`src/rtl/img_pkt_fifo_reader.sv`:
```
// Read side of the image packetiser FIFO: starts a UDP frame once a full packet is
// buffered, then answers tx_req with a header word followed by payload. Option: IMG_PKT_RD_TIMEOUT_EN.
//
// state     | meaning
// IDLE      | waiting for fifo_rd_cnt >= PKT_WORDS
// START     | one-cycle tx_start_en pulse, header latched
// SEND      | serving tx_req: header at idx 0, FIFO words at idx 1..PKT_WORDS
// WAIT_DONE | packet handed over, waiting for tx_done (or timeout)
module img_pkt_fifo_reader #(
   parameter int PKT_WORDS   = 256,
   parameter int CNT_W       = 12,
   parameter int TIMEOUT_CYC = 65535
) (
   input  logic             clk,
   input  logic             rst_n,
   input  logic             img_vs,
   input  logic [CNT_W-1:0] fifo_rd_cnt,
   input  logic             fifo_empty,
   input  logic [31:0]      fifo_rd_data,
   output logic             fifo_rd_en,
   input  logic             tx_req,
   input  logic             tx_done,
   output logic             tx_start_en,
   output logic [15:0]      tx_byte_num,
   output logic [31:0]      udp_tx_data,
   output logic             pkt_busy,
   output logic [15:0]      frame_cnt,
   output logic             udf_err,
   output logic             to_err
);

   localparam int               IDX_W    = $clog2(PKT_WORDS + 1);
   localparam logic [CNT_W-1:0] PKT_THR  = CNT_W'(PKT_WORDS);
   localparam logic [IDX_W-1:0] LAST_IDX = IDX_W'(PKT_WORDS);
   localparam logic [15:0]      BYTE_NUM = 16'((PKT_WORDS + 1) * 4);

   if (PKT_WORDS < 1 || PKT_WORDS > 2047 || TIMEOUT_CYC < 1) begin : g_param_chk
      $error("img_pkt_fifo_reader: parameter out of range");
   end

   typedef enum logic [1:0] {IDLE, START, SEND, WAIT_DONE} state_t;
   typedef enum logic [1:0] {SEL_ZERO, SEL_HDR, SEL_FIFO} sel_t;

   state_t           state, state_nxt;
   sel_t             sel;
   logic [IDX_W-1:0] idx;
   logic [15:0]      pkt_idx;
   logic [31:0]      header;
   logic             pending;
   logic             vs_d;
   logic             vs_rise;
   logic             thresh;
   logic             last_word;
   logic             tmo_hit;

   assign thresh    = (fifo_rd_cnt >= PKT_THR);
   assign vs_rise   = img_vs & ~vs_d;
   assign last_word = (idx == LAST_IDX);
   assign pkt_busy  = (state != IDLE);

   always_ff @(posedge clk or negedge rst_n) begin
      if (!rst_n) state <= IDLE;
      else        state <= state_nxt;
   end

   always_comb begin
      state_nxt   = state;
      fifo_rd_en  = 1'b0;
      tx_start_en = 1'b0;
      case (state)
         IDLE: begin
            if (thresh) state_nxt = START;
         end
         START: begin
            tx_start_en = 1'b1;
            state_nxt   = SEND;
         end
         SEND: begin
            if (tx_req) begin
               fifo_rd_en = (idx != '0) & ~fifo_empty;
               if (last_word) state_nxt = WAIT_DONE;
            end
         end
         WAIT_DONE: begin
            if (tx_done || tmo_hit) state_nxt = IDLE;
         end
         default: state_nxt = IDLE;
      endcase
   end

   // A new frame clears pkt_idx only at the next START so the packet in flight keeps its header.
   always_ff @(posedge clk or negedge rst_n) begin
      if (!rst_n) begin
         tx_byte_num <= '0;
         vs_d        <= 1'b0;
         frame_cnt   <= '0;
         pending     <= 1'b0;
         pkt_idx     <= '0;
         header      <= '0;
         idx         <= '0;
         sel         <= SEL_ZERO;
         udf_err     <= 1'b0;
      end else begin
         tx_byte_num <= BYTE_NUM;
         vs_d        <= img_vs;
         sel         <= SEL_ZERO;
         if (vs_rise) frame_cnt <= frame_cnt + 16'd1;
         if (vs_rise)              pending <= 1'b1;
         else if (state == START)  pending <= 1'b0;
         case (state)
            START: begin
               header <= {8'hA5, frame_cnt[7:0], pending ? 16'h0000 : pkt_idx};
               idx    <= '0;
               if (pending) pkt_idx <= '0;
            end
            SEND: begin
               if (tx_req) begin
                  idx <= idx + IDX_W'(1);
                  if (idx == '0) begin
                     sel <= SEL_HDR;
                  end else if (fifo_empty) begin
                     sel     <= SEL_ZERO;
                     udf_err <= 1'b1;
                  end else begin
                     sel <= SEL_FIFO;
                  end
                  if (last_word) pkt_idx <= pkt_idx + 16'd1;
               end
            end
            default: ;
         endcase
      end
   end

   // FIFO data arrives one cycle after the read strobe, so only the select is registered.
   always_comb begin
      udp_tx_data = '0;
      case (sel)
         SEL_HDR:  udp_tx_data = header;
         SEL_FIFO: udp_tx_data = fifo_rd_data;
         default:  udp_tx_data = '0;
      endcase
   end

`ifdef IMG_PKT_RD_TIMEOUT_EN
   localparam int TMO_W = $clog2(TIMEOUT_CYC + 1);

   logic [TMO_W-1:0] tmo_cnt;
   logic             to_err_q;

   assign tmo_hit = (state == WAIT_DONE) && !tx_done && (tmo_cnt == '0);
   assign to_err  = to_err_q;

   always_ff @(posedge clk or negedge rst_n) begin
      if (!rst_n) begin
         tmo_cnt  <= '0;
         to_err_q <= 1'b0;
      end else begin
         if (state == SEND && state_nxt == WAIT_DONE)
            tmo_cnt <= TMO_W'(TIMEOUT_CYC - 1);
         else if (state == WAIT_DONE && tmo_cnt != '0)
            tmo_cnt <= tmo_cnt - TMO_W'(1);
         if (tmo_hit) to_err_q <= 1'b1;
      end
   end
`else
   assign tmo_hit = 1'b0;
   assign to_err  = 1'b0;
`endif

endmodule

```
`config.mk`:
```
export PLATFORM = ihp-sg13g2
export DESIGN_NAME = img_pkt_fifo_reader
export DESIGN_NICKNAME = d
export VERILOG_FILES = /design/src/rtl/img_pkt_fifo_reader.sv
export SDC_FILE = /design/constraint.sdc
export NUM_CORES = 1
export LEC_CHECK = 0
export ABC_AREA = 1
export BUFFER_PORTS_ARGS = -buffer_cell sg13g2_buf_1
export CORE_UTILIZATION = 48
export CTS_CLUSTER_SIZE = 8
export DETAILED_ROUTE_END_ITERATION = 7
export PLACE_DENSITY = 0.79
export SLEW_MARGIN = 20
export SYNTH_ARGS = -nofsm -noshare
export SYNTH_HDL_FRONTEND = slang
export SYNTH_SLANG_ARGS = --single-unit
export TNS_END_PERCENT = 20
```
`constraint.sdc`:
```
create_clock -name clk -period 1.2 [get_ports clk]
set_input_delay 0 -clock clk [delete_from_list [all_inputs] [get_ports clk]]
set_output_delay 0 -clock clk [all_outputs]
set_load 0.01 [all_outputs]
```
# Word-level counts from Yosys, hierarchy flattened
# Index checks and enable logic that the tools add are counted.
[op_classes] n_reduce_logical=10 shift=0 addsub=3 order_cmp=1 div_mod_pow=0 bitwise_logic=5 n_mux=21 mul=0 eq_ne=10
[op_table] operator="32-bit one-hot mux with 2 select lines" count=1
[op_table] operator="16-bit two-way mux" count=3
[op_table] operator="16-bit by 1-bit adder with 16-bit output (second input constant)" count=2
[op_table] operator="16-bit one-hot mux with 2 select lines" count=1
[op_table] operator="9-bit one-hot mux with 2 select lines" count=1
[op_table] operator="2-bit two-way mux" count=8
[op_table] operator="12-bit by 9-bit >= comparator with 1-bit output (second input constant)" count=1
[op_table] operator="9-bit by 1-bit adder with 9-bit output (second input constant)" count=1
[op_table] operator="9-bit equality test (second input constant)" count=1
[op_table] operator="9-bit zero test" count=1
[op_table] operator="9-bit two-way mux" count=1
[op_table] operator="9-bit nonzero test" count=1
[op_table] operator="2-bit inequality test (second input constant)" count=4
[op_table] operator="2-bit one-hot mux with 4 select lines" count=1
[op_table] operator="4-bit AND reduction" count=2
[op_table] operator="2-bit equality test (second input constant)" count=3
[op_table] operator="2-bit nonzero test" count=3
[op_table] operator="1-bit two-way mux" count=5
[op_table] operator="2-bit by 1-bit equality test with 1-bit output (second input constant)" count=2
[op_table] operator="1-bit NOT" count=3
[op_table] operator="3-bit AND reduction" count=1
[op_table] operator="1-bit bitwise AND" count=2
[op_table] operator="2-bit zero test" count=1
[op_table] operator="2-bit AND reduction" count=1
[totals] latchBits=0 regBits=74 inputBits=50 romBits=0 ramBits=0 n_memories=0

# Logic depth before layout (Yosys ltp)
# Gate-level depths: netlist (run 1).
[logic_depth] word_depth=4 depth_mapped=13 mapped_depth_nobuf=13

# Worst setup path before layout (run 1)
# OpenSTA, ideal clock, no wires.
[synth_path] path_type="flip-flop to flip-flop" startpoint="register frame_cnt[0]" endpoint="register frame_cnt[14]" slack_ns=-0.198 stages_incl_launch_ff=9 t_arrival_ns=1.280 t_required_ns=1.082 synth_period_minus_slack_ns=1.398 path_buffers=0 path_cell_list="dfrbpq_1 > nand2_1 > nor3_2 > nand4_1 > nor3_2 > nand4_1 > nor3_2 > nand3_1 > nor2b_1"
[synth_between] elab_chain_len=1
[synth_lines] item="start, declared" line="27" rtl="output logic [15:0] frame_cnt,"
[synth_lines] item="start signal, assigned" line="107" rtl="if (vs_rise) frame_cnt <= frame_cnt + 16'd1;"
[synth_lines] item="16-bit by 1-bit adder with 16-bit output" line="107"
# Every way passes these cells.
# A chain may end at the register's enable or synchronous reset.

# Final worst setup path (run 1)
[layout_path] startpoint="register state[0]" endpoint="register pkt_idx[10]"
[layout_between] elab_chain_len=3 elab_cells_between_ends=7 classes_between="4 x eq/ne; 1 x mux; 2 x reduce/logical"
[layout_lines] item="start, declared" line="44" rtl="state_t state, state_nxt;"
[layout_lines] item="start signal, assigned" line="63" rtl="else state <= state_nxt;"
[layout_lines] item="2-bit equality test or 2-bit by 1-bit equality test with 1-bit output (tied branches)" line="110" rtl="case (state)"
[layout_lines] item="2-bit inequality test (no line) or 2-bit nonzero test (tied branches)"
[layout_lines] item="3-bit AND reduction (no line)"
[layout_lines] item="end signal, assigned" line="127" rtl="if (last_word) pkt_idx <= pkt_idx + 16'd1;"
[layout_lines] item="end, declared" line="47" rtl="logic [15:0] pkt_idx;"
# Several ways; a longest one is shown, not always the timed one.

==> results of run 1 <==
state kept, by name, indices dropped and copies added (netlist names), 2 cells and up:
signal	count
pkt_idx	16
state	2
header	25
frame_cnt	16
idx	9
sel	2
area by class of cell:
| class | count | area share [%] |
|---|---|---|
| Sequential cell | 74 | 40.6 |
| Clock buffer | 26 | 5.11 |
| Clock inverter | 6 | 0.365 |
| Tie cell | 16 | 1.30 |
| Timing Repair Buffer | 205 | 18.8 |
| Multi-Input combinational cell | 261 | 28.7 |
| Inverter | 77 | 5.09 |
metrics by stage:
step | cells | hold slack, ps | total power [mW] | area (um^2) | utilization (%)
2_1_floorplan | 458 | 32.2 | 4.09 | 6820 | -
3_3_place_gp | 614 | 98.2 | 4.43 | 8000 | 60.0
3_5_place_dp | 614 | 99.5 | 4.47 | 8000 | 60.0
4_1_cts | 659 | 0.0741 | 6.29 | 8730 | 65.5
5_1_grt | 665 | 4.67 | 6.57 | 8950 | 67.1
6_report | 665 | 16.2 | 6.32 | 8950 | 67.1
placed cells by master, fill, tap and decap left out, types with 7 or more instances in the layout:
| cell | instances |
|---|---|
| nand3_1 | 21 |
| nand4_1 | 7 |
| inv_1 | 73 |
| a21oi_1 | 29 |
| o21ai_1 | 46 |
| a21o_1 | 7 |
| nor2_1 | 24 |
| tielo | 15 |
| nand2_2 | 11 |
| buf_1 | 178 |
| dfrbpq_1 | 68 |
| nor2b_1 | 10 |
| buf_2 | 22 |
| nand2_1 | 44 |
| xnor2_1 | 10 |
| buf_8 | 21 |
| nor3_2 | 15 |
synthesized netlist by cell type:
cell type | instances | area [um^2]
a21o_1 | 7 | 88.9
nand3b_1 | 2 | 25.4
a221oi_1 | 2 | 29.0
and3_1 | 2 | 25.4
nand4_1 | 7 | 76.2
mux2_1 | 3 | 54.4
buf_1 | 30 | 218
nor3_2 | 5 | 81.6
and2_1 | 2 | 18.1
o21ai_1 | 46 | 417
nand3_1 | 21 | 191
inv_4 | 1 | 10.9
inv_2 | 1 | 7.26
tielo | 1 | 7.26
nand2_1 | 54 | 392
nor2b_2 | 2 | 25.4
xnor2_1 | 10 | 145
a21oi_1 | 31 | 281
a22oi_1 | 2 | 21.7
nor3_1 | 15 | 136
nand2b_1 | 4 | 36.3
nand2_2 | 1 | 10.9
inv_1 | 75 | 408
nor4_1 | 3 | 32.7
nor2_1 | 29 | 210
xor2_1 | 1 | 14.5
dfrbpq_1 | 74 | 3630
tiehi | 1 | 7.26
nor2b_1 | 12 | 109
power by group through the flow:
stage,clock [mW],combinational [mW],sequential [mW]
after floorplan,0,0.324,3.77
after global placement,0,0.705,3.73
after detailed placement,0,0.732,3.74
after CTS,1.82,0.765,3.71
after global routing,1.95,0.905,3.72
final,1.81,0.808,3.71
worst reg2reg max path, stage delays in order, from the launching register on:
cell and delay, ps:
dfrbpq_2 200, inv_4 30, nand2_2 60, nor3_2 90
nand2_1 80, nor2b_2 70, nand4_1 190, nor3_2 140
buf_1 110, and2_2 120, buf_2 80, a21oi_2 30
a21oi_1 90
timing repair:
action	in CTS	in global routing
endpoints found under the setup margin	51	56
gates resized for setup	28	48
endpoints found under the hold margin	5	0
setup buffers	10	7
pin swaps	7	15
hold buffers	4	0
kinds of logic (layout without fill, tap and decap cells):
| logic type | Yosys count | count (layout) | synth area share [%] |
|---|---|---|---|
| and+or+nand+nor | 159 | 159 | 20.4 |
| DFF | 74 | 74 | 54.1 |
| other | 2 | 16 | 0.216 |
| AOI/OAI and AO/OA | 88 | 88 | 12.5 |
| muxes | 3 | 3 | 0.812 |
| buffers and inverters | 107 | 314 | 9.61 |
| xor gates and xnor gates | 11 | 11 | 2.38 |
routing by layer:
metal	vias up	track usage, %	part of all wire, %
Metal4	0	0.273	5.0
Metal3	114	11.8	38
Metal5	-	0	0
Metal2	1661	23.8	57
Metal1	1889	-	-
how the worst max path moves through the flow:
stage | end | slack, ps | cells past startpoint | start
final | pkt_idx[10]$_DFFE_PN0P_ | -230 | 12 | state[0]$_DFFE_PN0P_
after global placement | pkt_idx[15]$_DFFE_PN0P_ | -50 | 11 | state[0]$_DFFE_PN0P_
after floorplan | frame_cnt[14]$_DFFE_PN0P_ | -150 | 8 | frame_cnt[1]$_DFFE_PN0P_
after CTS | pkt_idx[15]$_DFFE_PN0P_ | -150 | 12 | state[0]$_DFFE_PN0P_
after global routing | pkt_idx[10]$_DFFE_PN0P_ | -310 | 12 | state[0]$_DFFE_PN0P_
after detailed placement | pkt_idx[15]$_DFFE_PN0P_ | -160 | 11 | state[0]$_DFFE_PN0P_
==> reports/qor.yml, run 1 <==
violations: "max-fanout violations, negative setup slack"
comb_power_share_pct: 12.8
htreeDepth: 4
start_kind: "register"
switchingPower_mw: 1.26
fill_cells: 636
drtIter0Drc: 223
ys_ff_latch: 74
hold_path_class: "input pin to register"
p_int_mw: 5.06
power_density_nw_per_um2: 706
synth.distinct_cells: 29
syn_inst: 444
clkTransAtPathRegs_ps: 40
drive_gt1_share_pct: 15.5
grt_antenna_before_repair: 0
irDropWorstVdd_mv: 9.17
dieWidth_um: 153
avgSynthCellArea_um2: 15.1
cp_slowest_cell: "dfrbpq_2"
antenna_cells: 0
hold_viol: 0
finalCriticalPeriod_ps: 1430
cts_tree: "done"
cts_num_sinks: 74
drv_fanout: 1
wl_metal2_um: 8680
drv_slew: 0
rsz0062_at_grt: "yes"
rows: 30
multiInputGateArea_um2: 2570
wirelength_um: 15300
grt_max_degree: 17
hpwl_um: 11100
grt_util_all_layers_pct: 8.58
setup_tns_ps: -2530
n_tap_cell: 0
max_freq_mhz: 700
ys_warn_count: 1
dr.pass1.iters: 4
reg2reg_slack_ps: -230
crit_path_frequent_cell: "nor3_2"
dieArea_um2: 23500
cts_root_buf: "buf_4"
numCtsBuffers: 17
r2r_start: "state[0]$_DFFE_PN0P_"
critPathRequiredTime_ps: 1400
ff2ff_path_depth: 12
first_global_vias: 3585
end_kind: "register"
drc_errors: 0
path_max_fanout: 4
setup-violations-final: 24
ys_seq_area_share_pct: 54.1
preCtsSetupSlack_ps: -158
min_path_cells: 5
r2r-end: "pkt_idx[10]$_DFFE_PN0P_"
seqCellArea_um2: 3640
hp-start: "fifo_rd_cnt[11]"
fin_ws_ps: -229
wl_metal4_um: 766
io_buffer_count: 95
clk_latency_ps: 340
worstPathArrival_ps: 1630
cp_num_buf_inv: 3
cap_violations: 0
pwr-share-seq_pct: 58.6
crit_path_cell_trace: "inv_4, nand2_2, nor3_2, nand2_1, nor2b_2, nand4_1, nor3_2, buf_1, and2_2, buf_2, a21oi_2, a21oi_1"
grt_overflow_total: 0
clkPwrFrac_pct: 28.6
outcome: "complete, but fails checks"
die_y_um: 153
core_area_um2: 13300
worstHoldEndpoint: "state[0]$_DFFE_PN0P_"
place_congestion: 0.514
grt_pass1_wl_um: 23000
maxSlewHeadroom_pct: 90.0
initial_core_util_pct: 50.3
leakagePower_nw: 334
cp_top_family: "simple AND/OR/NAND/NOR gates"
vias: 3664
ant_nets: 0
worstMarginPinSlew_ps: 250
area_growth_pct: 33.4
pin_count: 119
max_stage_delay_ps: 200
clockBufferDepth: 2
num-nets-final: 702
skew_ps: 6.12
wl_metal3_um: 5870
finalCritPeriodShare_pct: 119
switching_share_pct: 20.0
critical_path_class: "register to register"
synthesis.area_um2: 6710
wire_per_inst_um: 23.0
viasPerCell: 5.51
(Power assumes the default switching activity.)
==> inputs of run 2 (changes only) <==
Settings changed: REMOVE_ABC_BUFFERS set to 1, SKIP_LAST_GASP set to 1.
==> run 2 against run 1 <==
Against the previous run:
- the flow still finishes with violations (max-fanout violations, negative setup slack)
- count of clock-buffer cells in the layout down 9
- setup slack better by 22 ps
- sequential power about the same
- sequential share of layout area down 0.31 points
- critical path depth up 1
- via count up 2.7%
- die area unchanged
- critical endpoint is now pkt_idx[14]$_DFFE_PN0P_
- highest routed layer unchanged
==> reports/qor.yml, run 2 (synthesis results as in run 1) <==
numCtsBuffers: 17  # unchanged
place_congestion: 0.535  # +4.0%
drive_gt1_share_pct: 11.5  # -4.0 points
hpwl_um: 11200  # +0.98%
cts_root_buf: "buf_4"
grt_pass1_wl_um: 24400  # +6.1%
finalCriticalPeriod_ps: 1410  # -21.7 ps
fill_cells: 642  # +0.94%
layout_commonest_cell: "buf_1"
switchingPower_mw: 1.27  # +0.55%
area_growth_pct: 34.3
die_y_um: 153  # unchanged
htreeDepth: 4  # unchanged
outcome: "complete, but fails checks"
hold_viol: 0  # unchanged
path_max_fanout: 4  # unchanged
clk_latency_ps: 330  # about the same
wl_metal3_um: 6280  # +7.0%
drc_errors: 0  # unchanged
critical_path_class: "register to register"
wire_per_inst_um: 22.5  # -2.3%
antenna_cells: 0  # unchanged
wirelength_um: 15400  # +0.66%
rows: 30  # unchanged
worstMarginPinSlew_ps: 279  # +28.8 ps
skew_ps: 4.13  # -1.99 ps
max_freq_mhz: 711  # +1.5%
clkTransAtPathRegs_ps: 30  # about the same
grt_util_all_layers_pct: 9.16  # +0.58 points
viasPerCell: 5.49  # -0.32%
max_stage_delay_ps: 200  # about the same
critPathRequiredTime_ps: 1410  # about the same
rsz0062_at_grt: "yes"
comb_power_share_pct: 14.2  # +1.4 points
violations: "max-fanout violations, negative setup slack"
n_tap_cell: 0  # unchanged
wl_metal2_um: 8000  # -7.8%
initial_core_util_pct: 50.3  # unchanged
first_global_vias: 3796  # +5.9%
largest_reg_flops: 25  # unchanged
vias: 3762  # +2.7%
grt_antenna_before_repair: 0  # unchanged
wl_metal4_um: 1130  # +48%
clockBufferDepth: 2  # unchanged
finalCritPeriodShare_pct: 117  # -1.8 points
reg2reg_slack_ps: -210  # +20 ps
core_area_um2: 13300  # unchanged
final_core_util_pct: 67.5  # +0.41 points
start_kind: "register"
pin_count: 119  # unchanged
regMostFlops: "header"
hold_path_class: "input pin to register"
ant_nets: 0  # unchanged
pwr-share-seq_pct: 59.2  # +0.6 points
leakagePower_nw: 328  # -1.8%
cp_top_family: "simple AND/OR/NAND/NOR gates"
clkPwrFrac_pct: 26.6  # -2.0 points
io_buffer_count: 95  # unchanged
cts_num_sinks: 74  # unchanged
p_int_mw: 5.02  # -0.87%
worstPathArrival_ps: 1610  # -20 ps
seqCellArea_um2: 3630  # -0.15%
setup-violations-final: 42  # +75%
multiInputGateArea_um2: 2530  # -1.6%
grt_overflow_total: 0  # unchanged
dr.pass1.iters: 4  # unchanged
grt_max_degree: 17  # unchanged
dpl.cell_count: 614  # unchanged
maxSlewHeadroom_pct: 88.9  # -1.1 points
end_kind: "register"
crit_path_cell_trace: "inv_4, nand2_2, nor3_2, buf_1, nand2_2, nor2b_2, nand4_1, nor3_2, buf_1, nand3_1, nor2_1, nor2_1, a21oi_1"
reg.largest.list: "header: 25 flops, frame_cnt: 16 flops, pkt_idx: 16 flops"
cp_slowest_cell: "dfrbpq_2"
switching_share_pct: 20.2  # +0.23 points
num-nets-final: 731  # +4.1%
dieWidth_um: 153  # unchanged
irDropWorstVdd_mv: 12.1  # +32%
final_cell_mix: "buf_1, inv_1, dfrbpq_1"
dieArea_um2: 23500  # unchanged
instances_no_fill: 685  # +3.0%
drv_fanout: 1  # unchanged
cp_num_buf_inv: 3  # unchanged
cap_violations: 0  # unchanged
fin_ws_ps: -207  # +21.7 ps
drtIter0Drc: 232  # +4.0%
drv_slew: 0  # unchanged
cts_tree: "done"
power_density_nw_per_um2: 698  # -1.2%
## run 2: power groups by stage
stage | registers, mW | clock network, mW | logic [mW]
global placement | 3.70 | 0 | 0.717
finish | 3.72 | 1.67 | 0.895
CTS | 3.69 | 1.69 | 0.833
global route | 3.73 | 1.79 | 0.996
floorplan | 3.75 | 0 | 0.305
detailed placement | 3.71 | 0 | 0.740
## run 2: final cells by class
| type | count | area share (%) |
|---|---|---|
| Inverter | 77 | 4.94 |
| Clock buffer | 17 | 4.35 |
| Timing Repair Buffer | 234 | 20.6 |
| Sequential cell | 74 | 40.3 |
| Multi-Input combinational cell | 261 | 28.1 |
| Clock inverter | 6 | 0.363 |
| Tie cell | 16 | 1.29 |
## run 2: path summary, 6_finish.rpt
path | depth (start not counted) | startpoint | endpoint
max | 13 | state[0]$_DFFE_PN0P_ | pkt_idx[14]$_DFFE_PN0P_
min | 4 | img_vs | frame_cnt[0]$_DFFE_PN0P_
max reg2reg | 13 | state[0]$_DFFE_PN0P_ | pkt_idx[14]$_DFFE_PN0P_
min reg2reg | 1 | header[24]$_DFFE_PN0P_ | header[24]$_DFFE_PN0P_
max in group asynchronous | 4 | rst_n | pkt_idx[0]$_DFFE_PN0P_
min in group asynchronous | 3 | rst_n | frame_cnt[14]$_DFFE_PN0P_
## run 2: layer usage
metal	track usage, %	vias to the layer above	part of all wire (%)
Metal4	0.838	0	7.3
Metal3	13.3	151	41
Metal1	-	1935	-
Metal2	23.9	1676	52
Metal5	0	-	0
## run 2: stage by stage
stage	worst slack (ps)	setup TNS [ps]	cell area (um^2)	power (mW)	hold WS [ps]
after floorplan	-1010	-33520	6590	4.05	32.2
after global placement	-70.9	-563	7970	4.42	116
after detailed placement	-131	-2300	7970	4.45	119
after CTS	-133	-2800	8860	6.21	43.0
after global routing	-348	-10420	9000	6.52	85.6
final	-207	-2600	9000	6.28	99.0
## run 2: repair_timing
action                                  4_1_cts  5_1_grt
setup buffers                                41       20
hold buffers                                  7        0
hold endpoints to repair                      9        0
endpoints found under the setup margin       70       87
pin swaps                                    14       20
resized for setup                            16       33
## run 2: worst min-delay path, stage by stage
cell	delay, ps
buf_1	70
nor2b_2	100
buf_1	120
xor2_1	90
==> inputs of run 3 (changes only) <==
Settings changed: ABC_AREA 1 to 0.
==> run 3 against run 2 <==
Against the previous run:
- the run ends with max-fanout violations unresolved
- critical path depth decreased by 5
- cell count is 14% lower
- global-route usage shrank 1.3 points
- setup slack better by 240 ps
- synthesized cell count decreased by 9.9%
- wire length down 12%
- sequential power is 8.9% higher
- design area shrank 4.5%
- core utilization down 3.3 points
- die area up 0.37%
- clock power about the same
- critical path type unchanged
- largest power group unchanged
==> reports/qor.yml, run 3 <==
path_max_fanout: 8  # +4
drv_fanout: 1  # unchanged
grt_max_degree: 17  # unchanged
fill_cells: 686  # +6.9%
synth.most_common_cell: "dfrbpq_1"
drtIter0Drc: 177  # -24%
layout_commonest_cell: "buf_1"
core_area_um2: 13400  # +0.41%
synthesis.area_um2: 6740  # +0.49%
critPathRequiredTime_ps: 1410  # about the same
worstMarginPinSlew_ps: 222  # -57.4 ps
synthTopCellsByArea: "dfrbpq_1, a22oi_1, buf_1, nand3_1, o21ai_1"
clk_latency_ps: 330  # about the same
ff2ff_path_depth: 8  # -5
skew_ps: 3.11  # -1.02 ps
finalCriticalPeriod_ps: 1170  # -237 ps
first_global_vias: 3222  # -15%
drive_gt1_share_pct: 9.52  # -2.0 points
antenna_cells: 0  # unchanged
final_cell_mix: "buf_1, dfrbpq_1, inv_1"
die_y_um: 153  # +0.19%
cp.depth: 8  # -5
max_stage_delay_ps: 210  # about the same
place_congestion: 0.537  # +0.45%
cap_violations: 0  # unchanged
setup-violations-final: 0  # -100%
wl_metal4_um: 439  # -61%
cp_top_family: "simple AND/OR/NAND/NOR gates"
reg.largest.list: "header: 25 flops, frame_cnt: 16 flops, pkt_idx: 16 flops"
htreeDepth: 4  # unchanged
start_kind: "register"
viasPerCell: 5.50  # +0.12%
num-nets-final: 634  # -13%
clockBufferDepth: 2  # unchanged
vias: 3233  # -14%
maxSlewHeadroom_pct: 91.2  # +2.3 points
dieArea_um2: 23600  # +0.37%
hpwl_um: 10800  # -3.6%
end_kind: "register"
synth_area_leader_cell: "dfrbpq_1"
finalCritPeriodShare_pct: 97.5  # -20 points
drv_slew: 0  # unchanged
initial_core_util_pct: 50.3  # about the same
n_tap_cell: 0  # unchanged
violations: "max-fanout violations"
dr.pass1.iters: 4  # unchanged
grt_antenna_before_repair: 0  # unchanged
setup_tns_ps: 0  # +2600 ps
ys_seq_area_share_pct: 53.8  # -0.25 points
r2r_start: "state[0]$_DFFE_PN0P_"
cts_num_sinks: 74  # unchanged
ys_top_cells_by_count: "dfrbpq_1, inv_1, buf_1"
pin_count: 119  # unchanged
max_freq_mhz: 854  # +20%
rsz0062_at_grt: "yes"
power_density_nw_per_um2: 867  # +24%
wire_per_inst_um: 23.0  # +2.2%
crit_path_cell_trace: "nand3b_1, buf_4, nor4_2, buf_8, buf_2, nand2_1, xor2_1, nor2_1"
reg2reg_slack_ps: 30  # +240 ps
wl_metal3_um: 5650  # -10%
cp_num_buf_inv: 3  # unchanged
yosys.area.top_type_share_pct: 53.8  # -0.25 points
critical_path_class: "register to register"
grt_overflow_total: 0  # unchanged
wl_metal2_um: 7440  # -7.0%
syn_inst: 400  # -9.9%
largest_reg_flops: 25  # unchanged
cts_root_buf: "buf_4"
ys_warn_count: 1  # unchanged
ant_nets: 0  # unchanged
cp_slowest_cell: "dfrbpq_2"
synth_flop_cell: "dfrbpq_1"
irDropWorstVdd_mv: 13.4  # +10%
ys_ff_latch: 74  # unchanged
dpl.cell_count: 547  # -11%
synth.distinct_cells: 32  # +10%
area_growth_pct: 27.6
leakagePower_nw: 349  # +6.3%
crit_start: "state[0]$_DFFE_PN0P_"
hold_viol: 0  # unchanged
outcome: "complete, but fails checks"
grt_pass1_wl_um: 21200  # -13%
io_buffer_count: 95  # unchanged
avgSynthCellArea_um2: 16.8  # +12%
dieWidth_um: 153  # +0.19%
cts_tree: "done"
rows: 30  # unchanged
hold_path_class: "input pin to register"
clkTransAtPathRegs_ps: 30  # about the same
numCtsBuffers: 17  # unchanged
instances_no_fill: 588  # -14%
r2r-end: "pkt_idx[2]$_DFFE_PN0P_"
grt_util_all_layers_pct: 7.83  # -1.3 points
worstSetupEndpoint: "pkt_idx[2]$_DFFE_PN0P_"
drc_errors: 0  # unchanged
regMostFlops: "header"
wirelength_um: 13500  # -12%
worstPathArrival_ps: 1380  # -230 ps
==> run 3: cell count changes after synthesis, moves of 8 or more <==
| cell | delta |
|---|---|
| o21ai_1 | -20 |
| mux2_1 | +8 |
| and2_1 | +10 |
| nand2_1 | -26 |
| xor2_1 | +9 |
| inv_1 | -39 |
| nand2b_1 | +16 |
| a22oi_1 | +24 |
| nor2_1 | -13 |
| a21oi_1 | -25 |
| a21o_1 | +8 |
==> run 3: cell type report <==
| class | instances | area (um^2) | share of cell area, % |
|---|---|---|---|
| sequential | 74 | 3630 | 42.2 |
| multi-input combinational | 254 | 2700 | 31.4 |
| inverter | 36 | 196 | 2.28 |
| tie | 16 | 116 | 1.35 |
| clock inverter | 6 | 32.7 | 0.380 |
| timing repair buffer | 185 | 1530 | 17.8 |
| clock buffer | 17 | 392 | 4.56 |
==> run 3: how the worst min path moves through the flow <==
stage	from	to	slack, ps	depth (start not counted)
final	fifo_rd_cnt[11]	state[0]$_DFFE_PN0P_	20	4
after global routing	fifo_rd_cnt[9]	state[0]$_DFFE_PN0P_	20	4
after CTS	fifo_rd_cnt[11]	state[0]$_DFFE_PN0P_	6	4
after detailed placement	img_vs	vs_d$_DFF_PN0_	120	1
after global placement	img_vs	vs_d$_DFF_PN0_	130	1
after floorplan	img_vs	vs_d$_DFF_PN0_	30	0
==> run 3: logic make-up after synthesis <==
family / share of synthesized area (%)
other: 0.215
and+or+nand+nor: 19.7
xor gates and xnor gates: 5.17
DFF: 53.8
AOI/OAI and AO/OA: 11.5
buffers and inverters: 6.57
muxes: 2.96
==> run 3: per-layer routing <==
metal   track usage (%)  share of wire [%]  vias to the layer above
Metal1                -                  -                     1760
Metal2             21.1                 55                     1413
Metal3             11.4                 42                       60
Metal4                0                3.2                        0
Metal5                0                  0                        -
==> run 3: repair_timing <==
action	4_1_cts	5_1_grt
pin swaps	0	9
setup endpoints to repair	26	51
hold endpoints to repair	13	0
hold buffers	5	0
resized for setup	5	21
setup buffers	1	12
==> run 3: power breakdown <==
group          total [mW]  switching (mW)  internal (mW)
Sequential           4.05           0.152           3.90
Combinational        1.75           0.954          0.799
Clock                1.65           0.629           1.02
==> run 3: tightest hold or removal path, delay by kind of cell <==
family	cells	cell delay, ps
AO/OA/AOI/OAI	1	100
buffers and inverters	1	50
multiplexers	1	100
AND/OR/NAND/NOR	1	40
==> run 3: through the flow <==
stage / setup WS (ps) / util, % / area [um^2] / hold slack [ps] / total power, mW
5_1_grt: -44.9 / 64.2 / 8600 / 19.1 / 7.81
4_1_cts: -42.2 / 62.8 / 8410 / 5.88 / 7.42
3_3_place_gp: 40.1 / 58.6 / 7850 / 128 / 5.66
6_report: 29.7 / 64.2 / 8600 / 23.3 / 7.45
3_5_place_dp: -41.7 / 58.8 / 7870 / 124 / 5.74
2_1_floorplan: -774 / - / 6590 / 32.2 / 5.01
